## src/rtl/ub_ctrl_pkg.sv

```systemverilog
// Shared types for the unified-buffer affine schedule controller.
package ub_ctrl_pkg;

  localparam int unsigned UB_CTRL_WIDTH = 16;

  typedef enum logic [1:0] {
    IDLE = 2'd0,
    WAIT = 2'd1,
    RUN  = 2'd2,
    DONE = 2'd3
  } ub_ctrl_state_e;

  typedef logic [2:0][UB_CTRL_WIDTH-1:0] ub_ctrl_vars_t;

endpackage

```

## src/rtl/ub_ctrl_dim_counter.sv

```systemverilog
// One loop dimension: counts 0..EXT-1, flags the last value so the next level can carry.
module ub_ctrl_dim_counter
  import ub_ctrl_pkg::*;
#(
  parameter int unsigned WIDTH = UB_CTRL_WIDTH,
  parameter int unsigned EXT   = 1
) (
  input  logic             clk,
  input  logic             rst_n,
  input  logic             inc,
  input  logic             clr,
  output logic [WIDTH-1:0] val,
  output logic             wrap
);

  localparam logic [WIDTH-1:0] LAST = WIDTH'(EXT - 1);

  assign wrap = (val == LAST);

  always_ff @(posedge clk or negedge rst_n) begin
    if (!rst_n) begin
      val <= '0;
    end else if (clr) begin
      val <= '0;
    end else if (inc) begin
      val <= wrap ? '0 : val + WIDTH'(1);
    end
  end

endmodule

```

## src/rtl/ub_affine_ctrl.sv

```systemverilog
// Affine 3-level loop-nest scheduler driving one UB port's enable and ctrl_vars.
// Define UB_AFFINE_CTRL_ADDR_EN to add the registered linear `addr` output.
module ub_affine_ctrl
  import ub_ctrl_pkg::*;
#(
  parameter int unsigned WIDTH       = UB_CTRL_WIDTH,
  parameter int unsigned EXT0        = 1,
  parameter int unsigned EXT1        = 62,
  parameter int unsigned EXT2        = 62,
  parameter int unsigned START_DELAY = 0,
  parameter int unsigned II          = 1,
  parameter int unsigned STRIDE0     = 0,
  parameter int unsigned STRIDE1     = 62,
  parameter int unsigned STRIDE2     = 1,
  parameter int unsigned OFFSET      = 0
) (
  input  logic                  clk,
  input  logic                  rst_n,
  input  logic                  flush,
  input  logic                  stall,
  output logic                  en,
  output logic [2:0][WIDTH-1:0] ctrl_vars,
  output logic                  busy,
  output logic                  done
`ifdef UB_AFFINE_CTRL_ADDR_EN
  ,
  output logic [WIDTH-1:0]      addr
`endif
);

  // WAIT compares against START_DELAY-1 so that the issuing edge is E0+START_DELAY.
  localparam logic [WIDTH-1:0] DELAY_LAST = WIDTH'((START_DELAY == 0) ? 0 : START_DELAY - 1);
  localparam logic [WIDTH-1:0] II_LAST    = WIDTH'(II - 1);
  localparam logic             NO_DELAY   = (START_DELAY == 0);

  ub_ctrl_state_e   state, state_d;
  logic [WIDTH-1:0] delay_cnt, delay_cnt_d;
  logic [WIDTH-1:0] ii_cnt, ii_cnt_d;
  logic             en_d, busy_d, done_d;
  logic             issue, clr;
  logic [2:0]       inc, wrap;
  logic             last, ii_wrap;

  assign last    = &wrap;
  assign ii_wrap = (ii_cnt == II_LAST);

  // Index chain: [2] innermost, carries ripple toward [0].
  assign inc[2] = issue;
  assign inc[1] = issue & wrap[2];
  assign inc[0] = issue & wrap[2] & wrap[1];

  ub_ctrl_dim_counter #(.WIDTH(WIDTH), .EXT(EXT0)) u_dim0 (
    .clk(clk), .rst_n(rst_n), .inc(inc[0]), .clr(clr), .val(ctrl_vars[0]), .wrap(wrap[0])
  );
  ub_ctrl_dim_counter #(.WIDTH(WIDTH), .EXT(EXT1)) u_dim1 (
    .clk(clk), .rst_n(rst_n), .inc(inc[1]), .clr(clr), .val(ctrl_vars[1]), .wrap(wrap[1])
  );
  ub_ctrl_dim_counter #(.WIDTH(WIDTH), .EXT(EXT2)) u_dim2 (
    .clk(clk), .rst_n(rst_n), .inc(inc[2]), .clr(clr), .val(ctrl_vars[2]), .wrap(wrap[2])
  );

  always_ff @(posedge clk or negedge rst_n) begin
    if (!rst_n) state <= IDLE;
    else        state <= state_d;
  end

  always_comb begin
    state_d = state;
    if (flush) begin
      state_d = NO_DELAY ? RUN : WAIT;
    end else if (!stall) begin
      case (state)
        WAIT:    if (delay_cnt == DELAY_LAST) state_d = RUN;
        RUN:     if (ii_wrap && last) state_d = DONE;
        default: ;
      endcase
    end
  end

  always_comb begin
    delay_cnt_d = delay_cnt;
    ii_cnt_d    = ii_cnt;
    en_d        = 1'b0;
    busy_d      = busy;
    done_d      = done;
    issue       = 1'b0;
    clr         = 1'b0;
    if (flush) begin
      delay_cnt_d = '0;
      ii_cnt_d    = '0;
      clr         = 1'b1;
      done_d      = 1'b0;
      busy_d      = 1'b1;
      en_d        = NO_DELAY;
    end else if (!stall) begin
      case (state)
        WAIT: begin
          if (delay_cnt == DELAY_LAST) begin
            en_d     = 1'b1;
            ii_cnt_d = '0;
          end else begin
            delay_cnt_d = delay_cnt + WIDTH'(1);
          end
        end
        RUN: begin
          if (ii_wrap) begin
            ii_cnt_d = '0;
            if (last) begin
              done_d = 1'b1;
              busy_d = 1'b0;
            end else begin
              en_d  = 1'b1;
              issue = 1'b1;
            end
          end else begin
            ii_cnt_d = ii_cnt + WIDTH'(1);
          end
        end
        default: ;
      endcase
    end
  end

  always_ff @(posedge clk or negedge rst_n) begin
    if (!rst_n) begin
      en        <= 1'b0;
      busy      <= 1'b0;
      done      <= 1'b0;
      delay_cnt <= '0;
      ii_cnt    <= '0;
    end else begin
      en        <= en_d;
      busy      <= busy_d;
      done      <= done_d;
      delay_cnt <= delay_cnt_d;
      ii_cnt    <= ii_cnt_d;
    end
  end

`ifdef UB_AFFINE_CTRL_ADDR_EN
  // Address follows the indices' next value so it lands in the same cycle.
  logic [2:0][WIDTH-1:0] nxt;

  always_comb begin
    for (int d = 0; d < 3; d++) begin
      nxt[d] = ctrl_vars[d];
      if (clr)         nxt[d] = '0;
      else if (inc[d]) nxt[d] = wrap[d] ? '0 : ctrl_vars[d] + WIDTH'(1);
    end
  end

  always_ff @(posedge clk or negedge rst_n) begin
    if (!rst_n) addr <= WIDTH'(OFFSET);
    else        addr <= WIDTH'(OFFSET) + WIDTH'(STRIDE0) * nxt[0]
                      + WIDTH'(STRIDE1) * nxt[1] + WIDTH'(STRIDE2) * nxt[2];
  end
`endif

endmodule

```

## config.mk

```make
export PLATFORM = ihp-sg13g2
export DESIGN_NAME = ub_affine_ctrl
export DESIGN_NICKNAME = d
export VERILOG_FILES = /design/src/rtl/ub_ctrl_pkg.sv /design/src/rtl/ub_ctrl_dim_counter.sv /design/src/rtl/ub_affine_ctrl.sv
export SDC_FILE = /design/constraint.sdc
export NUM_CORES = 1
export LEC_CHECK = 0
export BUFFER_PORTS_ARGS = -buffer_cell sg13g2_buf_2
export CAP_MARGIN = 5
export CORE_MARGIN = 22
export CORE_UTILIZATION = 40
export DETAILED_ROUTE_END_ITERATION = 10
export GPL_ROUTABILITY_DRIVEN = 0
export SYNTH_ARGS = -nofsm -noshare
export SYNTH_HDL_FRONTEND = slang
export SYNTH_SLANG_ARGS = --single-unit
```

## constraint.sdc

```tcl
create_clock -name clk -period 2 [get_ports clk]
set_clock_uncertainty 0.05 [all_clocks]
set_input_delay 0.4 -clock clk [delete_from_list [all_inputs] [get_ports clk]]
set_output_delay 0.4 -clock clk [all_outputs]
set_load 0.02 [all_outputs]
```

==> results of run 1 <==
logic make-up (layout without fill, tap and decap cells):
kind of cell	Yosys count	in the layout
xor+xnor	62	62
simple gates	249	249
mux	2	2
buf+inv	37	130
compound gates	37	37
flops	85	85
layer usage:
metal | vias up | wire (microns)
Metal1 | 1857 | -
Metal2 | 1575 | 7400
Metal3 | 40 | 6890
Metal4 | 0 | 161
Metal5 | - | 0
power by group:
part | internal [mW] | switching [mW]
clock network | 1.21 | 0.545
registers | 2.30 | 0.00513
logic | 0.0202 | 0.0584
total | 3.53 | 0.608
through the flow:
| stage | utilization | cell area (sq um) |
|---|---|---|
| after floorplan | - | 8120 |
| after global placement | 0.433 | 8600 |
| after detailed placement | 0.433 | 8600 |
| after CTS | 0.474 | 9410 |
| after global routing | 0.474 | 9410 |
| final | 0.474 | 9410 |
flip-flops by register name, indices dropped and copies added, names as in the netlist:
signal	cells
ii_cnt	16
delay_cnt	16
en	1
done	1
u_dim2.val	16
u_dim0.val	16
state	2
u_dim1.val	16
busy	1
cell type report:
cell class / count / area share
multi-input combinational: 350 / 0.385
timing repair buffer: 90 / 0.0800
clock buffer: 17 / 0.0796
sequential: 85 / 0.442
clock inverter: 11 / 0.00636
inverter: 12 / 0.00694
cells in the final DEF (no fill, tap or decap), types with 6 or more instances in the layout:
cell	instances
a21o_1	7
nand4_1	26
xnor2_1	22
buf_16	16
nor3_1	7
dfrbpq_1	85
and4_1	11
buf_1	35
o21ai_1	12
a21oi_1	14
and2_1	19
xor2_1	40
nand2_1	32
buf_2	55
nor4_1	16
nand3_1	25
inv_1	23
or3_1	6
nor2_1	77
critical path, cell delays in order, from the launching register on:
cell and delay, ns:
dfrbpq_1 0.21, nor4_1 0.22, and4_1 0.24, and4_2 0.26
buf_1 0.17, buf_1 0.16, nand4_1 0.15, xor2_1 0.12
nor2_1 0.06
worst paths after layout:
kind | start | end | depth (start not counted)
max in group asynchronous | rst_n | u_dim1.val[11] | 3
max | ii_cnt[8] | u_dim0.val[3] | 8
max reg2reg | ii_cnt[8] | u_dim0.val[3] | 8
min reg2reg | done | done | 2
min | done | done | 2
min in group asynchronous | rst_n | u_dim0.val[4] | 1
==> results.py, run 1 <==
metrics = {
    "timing": {
        "clock.fmax_mhz": 568,
        "min_period_over_period": 0.881,
        "fin_setup_tns_ns": 0,
        "fin_crit_ns": 1.76,
        "max_slew_margin": 0.850,
        "finalHoldViolCount": 0,
        "fin_ws_ns": 0.239,
        "drv_fanout": 1,
        "setup_violations": 0,
        "hold_ws_ns": 0.240,
        "final_max_slew_viol_count": 0,
        "rsz0062_at_grt": "false",
        "worst_pin_slew_ns": 0.376,
    },
    "final_layout": {
        "area.sequential_sq_um": 4160,
        "final_cells": 565,
        "drive_gt1_frac": 0.145,
        "syn_to_final_growth_pct": 15.8,
        "final_nets": 560,
        "antenna_cells": 0,
        "multi_input_area_sq_um": 3620,
        "fillers": 1163,
    },
    "job": {
        "cap_violations": 0,
    },
    "power": {
        "finalPower_mw": 4.14,
        "ir_worst_vdd_uv": 9540,
        "power_density_nw_per_um2": 440,
        "p_leak_nw": 704,
    },
    "yosys": {
        "synth.area.top_cells": "dfrbpq_1 (51%), xor2_1 (7.1%), nor2_1 (6.9%), xnor2_1 (3.9%), nand4_1 (3.5%)",
        "synth_top_area_cell": "dfrbpq_1",
        "synth_seq_cells": 85,
        "syn_avg_cell_area_sq_um": 17.2,
        "synth_commonest_cells": "dfrbpq_1 (85), nor2_1 (77), xor2_1 (40), nand2_1 (32), nand4_1 (26)",
        "synth_comb_area_leader": "simple AND/OR/NAND/NOR gates",
        "yosysMostFrequentCell": "dfrbpq_1",
        "synth_cells": 472,
        "synth-compound-area-share": 0.0467,
        "yosysSeqAreaShare": 0.513,
        "ys_types": 33,
        "yosys.area_share.xor_xnor": 0.111,
        "muxShareOfSynthArea": 0.00447,
        "synth-simple-area-share": 0.284,
        "synthesis.area_sq_um": 8120,
        "synth_nets": 476,
        "yosysWarnings": 1,
        "ys.flop_type": "dfrbpq_1",
        "synth.top_cell.area_share": 0.513,
    },
    "global_route": {
        "grt_pass1_wl_mm": 23.3,
        "grtUsagemetal2": 0.141,
        "use_metal4": 0,
        "grt.busiest_layer": "Metal2",
        "grt_use_total": 0.0585,
        "grt_pass1_vias": 3612,
        "overflow": 0,
        "metal3_usage": 0.0980,
        "antenna_found_initial": 0,
        "grt_max_degree": 17,
    },
    "setup_path": {
        "reg2reg_setup_slack_ns": 0.24,
        "crit_required_ns": 2.12,
        "critPathKind": "flip-flop to flip-flop",
        "worst-path-max-fanout": 7,
        "end_kind": "flip-flop",
        "cp-start-kind": "flip-flop",
        "arrival_ns": 1.88,
    },
    "outcome": {
        "status": "finished, violations left",
        "violations": "fanout limit",
    },
    "detailed_routing": {
        "routed_wl_mm": 14.5,
        "wl_per_cell_microns": 25.6,
        "route.detailed.drc": 0,
        "firstDrtPassIters": 4,
        "via_per_inst": 6.15,
        "ant_nets": 0,
        "drt_iter0_drc": 130,
        "vias": 3472,
    },
    "clocking": {
        "cts_buffers": 17,
        "postCtsSetupRepairBufs": 0,
        "cts_hold_buf": 0,
        "ctsHtreeMaxLevel": 4,
        "clock_latency_ns": 0.29,
        "root_buffer": "buf_8",
        "cts_buffer_depth": 2,
        "cts-resized-gates": 0,
        "clk_pin_slew_worst_paths_ns": 0.03,
        "cts_tree": "built",
        "cts.sinks": 85,
    },
    "floorplanning": {
        "core_area_sq_um": 19900,
        "die-height_microns": 187,
        "tapCellCount": 0,
        "die_w_microns": 187,
        "ios": 55,
        "start_util": 0.409,
        "die_area_sq_um": 34800,
        "row_count": 37,
    },
    "hold_path": {
        "holdCritPathClass": "flip-flop to flip-flop",
    },
    "placement": {
        "dp_hpwl_mm": 11.1,
        "dpl.cell_count": 537,
        "post-place-ws_ns": 0.248,
        "numPortBuffers": 54,
    },
}
No activity file was read; power rests on OpenSTA's default activity.
==> run 2, diff against run 1 <==
CTS_BUF_LIST = sg13g2_buf_8   (was unset)
SLEW_MARGIN = 20   (was unset)
==> run 2 against run 1 <==
The flow still finishes with violations (fanout limit). Clock-buffer cell count unchanged. Power decreased by 16%. First-iteration DRC count grew 3.1%. Setup slack better by 0.0018 ns. Flip-flop and latch count unchanged. Critical path depth is the same. Die area unchanged. Hold slack better by 0.0043 ns. Non-clock buffer count stayed put. Cell count did not move.
==> results.py, run 2 (synthesis results as in run 1) <==
metrics = {
    "clocking": {
        "cts_hold_buf": 0,
        "root_buffer": "buf_8",
        "ctsHtreeMaxLevel": 4,
        "cts_tree": "built",
        "cts_buffer_depth": 2,
        "cts_buffers": 17,
        "cts.sinks": 85,
        "postCtsSetupRepairBufs": 0,
        "clk_pin_slew_worst_paths_ns": 0.03,
        "clock_latency_ns": 0.23,
        "cts-resized-gates": 0,
    },
    "floorplanning": {
        "die-height_microns": 187,
        "tapCellCount": 0,
        "die_area_sq_um": 34800,
        "ios": 55,
        "start_util": 0.409,
        "die_w_microns": 187,
        "core_area_sq_um": 19900,
        "row_count": 37,
    },
    "global_route": {
        "antenna_found_initial": 0,
        "use_metal4": 0,
        "grt_use_total": 0.0580,
        "grt_pass1_vias": 3633,
        "grt_pass1_wl_mm": 23.3,
        "overflow": 0,
        "grtUsagemetal2": 0.137,
        "grt.busiest_layer": "Metal2",
        "grt_max_degree": 17,
        "metal3_usage": 0.0996,
    },
    "timing": {
        "setup_violations": 0,
        "min_period_over_period": 0.880,
        "final_max_slew_viol_count": 0,
        "clock.fmax_mhz": 568,
        "worst_pin_slew_ns": 0.372,
        "drv_fanout": 1,
        "fin_setup_tns_ns": 0,
        "fin_ws_ns": 0.240,
        "fin_crit_ns": 1.76,
        "rsz0062_at_grt": "false",
        "finalHoldViolCount": 0,
        "max_slew_margin": 0.852,
    },
    "setup_path": {
        "crit_required_ns": 2.05,
        "cpMaxStageDelayCell": "and4_2",
        "critPathKind": "flip-flop to flip-flop",
        "cp-start-kind": "flip-flop",
        "arrival_ns": 1.81,
        "critPathBufInv": 2,
        "critPathTopFamily": "simple AND/OR/NAND/NOR gates",
        "reg2reg_to": "u_dim0.val[3]",
        "crit_path_max_incr_delay_ns": 0.26,
        "worst-path-max-fanout": 7,
        "critical_path.cell_chain": "nor4_1 -> and4_1 -> and4_2 -> buf_1 -> buf_1 -> nand4_1 -> xor2_1 -> nor2_1",
        "reg2reg_from": "u_dim2.val[6]",
        "end_kind": "flip-flop",
        "worstRegToRegCells": 8,
        "reg2reg_setup_slack_ns": 0.24,
        "crit_top_cell": "buf_1",
    },
    "hold_path": {
        "worstHoldEndpoint": "done",
        "hold_path_startpoint": "done",
        "holdCritPathClass": "flip-flop to flip-flop",
        "hold_depth": 2,
    },
    "placement": {
        "dpl.cell_count": 537,
        "post-place-ws_ns": 0.248,
        "dp_hpwl_mm": 11.1,
        "numPortBuffers": 54,
    },
    "final_layout": {
        "layout_commonest_cell": "dfrbpq_1",
        "multi_input_area_sq_um": 3620,
        "layout_common_cells": "dfrbpq_1 (85), nor2_1 (77), buf_2 (55), xor2_1 (40), buf_1 (35)",
        "antenna_cells": 0,
        "final_cells": 565,
        "drive_gt1_frac": 0.145,
        "area.sequential_sq_um": 4160,
        "final_nets": 560,
        "syn_to_final_growth_pct": 11.5,
        "fillers": 1199,
    },
    "detailed_routing": {
        "drt_iter0_drc": 134,
        "route.detailed.drc": 0,
        "ant_nets": 0,
        "vias": 3488,
        "firstDrtPassIters": 4,
        "routed_wl_mm": 14.4,
        "via_per_inst": 6.17,
        "wl_per_cell_microns": 25.5,
        "wl_metal3_mm": 6.97,
        "metal4_length_microns": 147,
        "wl_metal2_mm": 7.27,
    },
    "outcome": {
        "violations": "fanout limit",
        "status": "finished, violations left",
    },
    "power": {
        "finalPower_mw": 3.46,
        "power_density_nw_per_um2": 382,
        "p_leak_nw": 713,
        "ir_worst_vdd_uv": 8160,
    },
    "job": {
        "cap_violations": 0,
    },
}
run 2: cell count changes in the layout (fill, tap and decap cells not counted):
cell,previous run,this run
buf_16,16,0
buf_8,1,17
run 2: worst max path at each step:
stage	startpoint	endpoint	slack (ns)	depth (start not counted)
2_1_floorplan	stall	delay_cnt[15]	0.52	7
3_3_place_gp	u_dim2.val[6]	u_dim0.val[3]	0.30	8
3_5_place_dp	u_dim2.val[6]	u_dim0.val[3]	0.25	8
4_1_cts	u_dim2.val[6]	u_dim0.val[3]	0.25	8
5_1_grt	u_dim2.val[6]	u_dim0.val[3]	0.13	8
6_report	u_dim2.val[6]	u_dim0.val[3]	0.24	8
run 2: stage by stage:
step                      hold WS (ns)   util  area (sq um)
final                            0.244  0.456          9060
after global routing             0.254  0.456          9060
after CTS                        0.244  0.456          9060
after detailed placement         0.234  0.433          8600
after global placement           0.228  0.433          8600
after floorplan                  0.236      -          8120
run 2: final cells by class:
class	instances	share of cell area
multi-input combinational	350	0.399
clock inverter	11	0.00661
timing repair buffer	90	0.0831
clock buffer	17	0.0442
sequential	85	0.459
inverter	12	0.00721
run 2: report_power, final:
group          switching (mW)  total, mW  internal (mW)
Sequential            0.00512       2.30           2.30
Combinational          0.0578     0.0780         0.0202
Clock                   0.447       1.08          0.635
run 2: routing by layer:
layer	part of all wire	vias to the layer above
Metal1	-	1859
Metal4	0.010	0
Metal2	0.51	1585
Metal3	0.48	44
Metal5	0	-
run 2: tightest hold or removal path, cell delays in order, from the launching register on:
cell and delay, ns:
dfrbpq_1 0.18, inv_1 0.03, a21oi_1 0.05
==> run 3, diff against run 2 <==
PLACE_DENSITY_LB_ADDON = 0.1   (was unset)
==> run 3 against run 2 <==
The flow still finishes with violations (fanout limit). Highest routed layer unchanged. Design area rose by 0.18%. Setup slack improved by 0.048 ns. Sequential share of layout area fell by 0.083 points. Largest cell class unchanged. Largest power group unchanged. Utilization rose by 0.082 points. Power rose by 0.40%. Fmax rose by 2.8%.
==> results.py, run 3 (synthesis results as in run 1) <==
metrics = {
    "timing": {
        "final_max_slew_viol_count": 0,
        "setup_violations": 0,
        "rsz0062_at_grt": "false",
        "min_period_over_period": 0.856,
        "fin_crit_ns": 1.71,
        "max_slew_margin": 0.887,
        "worst_pin_slew_ns": 0.283,
        "drv_fanout": 1,
        "finalHoldViolCount": 0,
        "fin_setup_tns_ns": 0,
        "clock.fmax_mhz": 584,
    },
    "power": {
        "ir_worst_vdd_uv": 7270,
        "power.share.clock": 0.315,
        "p_int_mw": 2.95,
        "power_frac_seq": 0.662,
        "power_density_nw_per_um2": 383,
        "p_switching_uw": 523,
        "swShare": 0.150,
        "pwr-share-comb": 0.023,
        "p_leak_nw": 713,
    },
    "final_layout": {
        "design_area_sq_um": 9080,
        "layout_commonest_cell": "dfrbpq_1",
        "syn_to_final_growth_pct": 11.7,
        "final_nets": 562,
        "drive_gt1_frac": 0.146,
        "layout_common_cells": "dfrbpq_1 (85), nor2_1 (77), buf_2 (56), xor2_1 (40), buf_1 (36)",
        "antenna_cells": 0,
    },
    "placement": {
        "numPortBuffers": 54,
        "placed_cell_area_sq_um": 8620,
        "dp_hpwl_mm": 11.2,
    },
    "detailed_routing": {
        "firstDrtPassIters": 4,
        "ant_nets": 0,
        "route.detailed.drc": 0,
        "via_per_inst": 6.12,
        "wl_per_cell_microns": 25.4,
        "routed_wl_mm": 14.4,
        "vias": 3472,
        "drt_iter0_drc": 136,
    },
    "hold_path": {
        "holdCritPathClass": "flip-flop to flip-flop",
    },
    "outcome": {
        "violations": "fanout limit",
        "status": "finished, violations left",
    },
    "floorplanning": {
        "die_area_sq_um": 34800,
        "ios": 55,
        "die_w_microns": 187,
        "tapCellCount": 0,
        "core_area_sq_um": 19900,
        "die-height_microns": 187,
        "start_util": 0.409,
        "row_count": 37,
    },
    "setup_path": {
        "end_kind": "flip-flop",
        "worst-path-max-fanout": 8,
        "critPathKind": "flip-flop to flip-flop",
        "arrival_ns": 1.77,
        "cp-start-kind": "flip-flop",
        "crit_required_ns": 2.06,
    },
    "global_route": {
        "grt_pass1_wl_mm": 23.5,
        "overflow": 0,
        "antenna_found_initial": 0,
        "grt_max_degree": 17,
        "grt_pass1_vias": 3644,
        "grt_use_total": 0.0591,
    },
    "clocking": {
        "ctsHtreeMaxLevel": 4,
        "cts_hold_buf": 0,
        "clock_latency_ns": 0.23,
        "postCtsSetupRepairBufs": 0,
        "cts_buffers": 17,
        "cts-resized-gates": 0,
        "root_buffer": "buf_8",
        "cts_tree": "built",
        "cts_buffer_depth": 2,
        "cts.sinks": 85,
        "clk_pin_slew_worst_paths_ns": 0.03,
    },
    "job": {
        "cap_violations": 0,
    },
}
[run 3: changes by cell type in the layout (fill, tap and decap cells not counted)]
cell and delta:
buf_1 +1, buf_2 +1
[run 3: per-layer routing]
metal	up-vias	GRT usage	wire length (microns)
Metal2	1582	0.149	7890
Metal3	23	0.0936	6450
Metal5	-	0	0
Metal4	0	0	78
Metal1	1867	-	-
[run 3: worst max-delay path: stages (launching register included)]
cell and delay [ns]:
dfrbpq_1 0.21, nor4_1 0.25, and4_1 0.21, and4_2 0.21
buf_1 0.13, buf_1 0.18, nand4_1 0.16, xor2_1 0.12
nor2_1 0.05
[run 3: final timing paths]
kind	depth (start not counted)	startpoint	slack, ns	end
setup / recovery	8	u_dim2.val[6]	0.29	u_dim1.val[8]
hold / removal	2	done	0.24	done
setup reg to reg	8	u_dim2.val[6]	0.29	u_dim1.val[8]
hold reg to reg	2	done	0.24	done
max in group asynchronous	3	rst_n	1.04	u_dim2.val[0]
min in group asynchronous	1	rst_n	0.34	u_dim0.val[2]
[run 3: final cells by class]
| cell class | count | area, sq um |
|---|---|---|
| clock buffers | 17 | 401 |
| clock inverters | 11 | 59.9 |
| fillers | 1201 | 10800 |
| inverters | 12 | 65.3 |
| multi-input cells | 350 | 3620 |
| flip-flops and latches | 85 | 4160 |
| repair buffers | 92 | 769 |
[run 3: power groups by stage]
stage | sequential, mW | clock [mW] | combinational [mW]
floorplan | 2.33 | 0 | 0.0334
global placement | 2.32 | 0 | 0.0818
finish | 2.30 | 1.10 | 0.0793
CTS | 2.30 | 1.12 | 0.0825
global route | 2.30 | 1.19 | 0.0903
detailed placement | 2.32 | 0 | 0.0821
[run 3: metrics by stage]
stage	util	setup slack, ns	instances	hold slack (ns)	power [mW]
6_report	0.457	0.289	567	0.245	3.48
5_1_grt	0.457	0.121	567	0.265	3.58
4_1_cts	0.457	0.290	567	0.250	3.50
3_5_place_dp	0.434	0.276	539	0.241	2.41
3_3_place_gp	0.434	0.342	539	0.229	2.41
2_1_floorplan	-	0.523	472	0.236	2.36
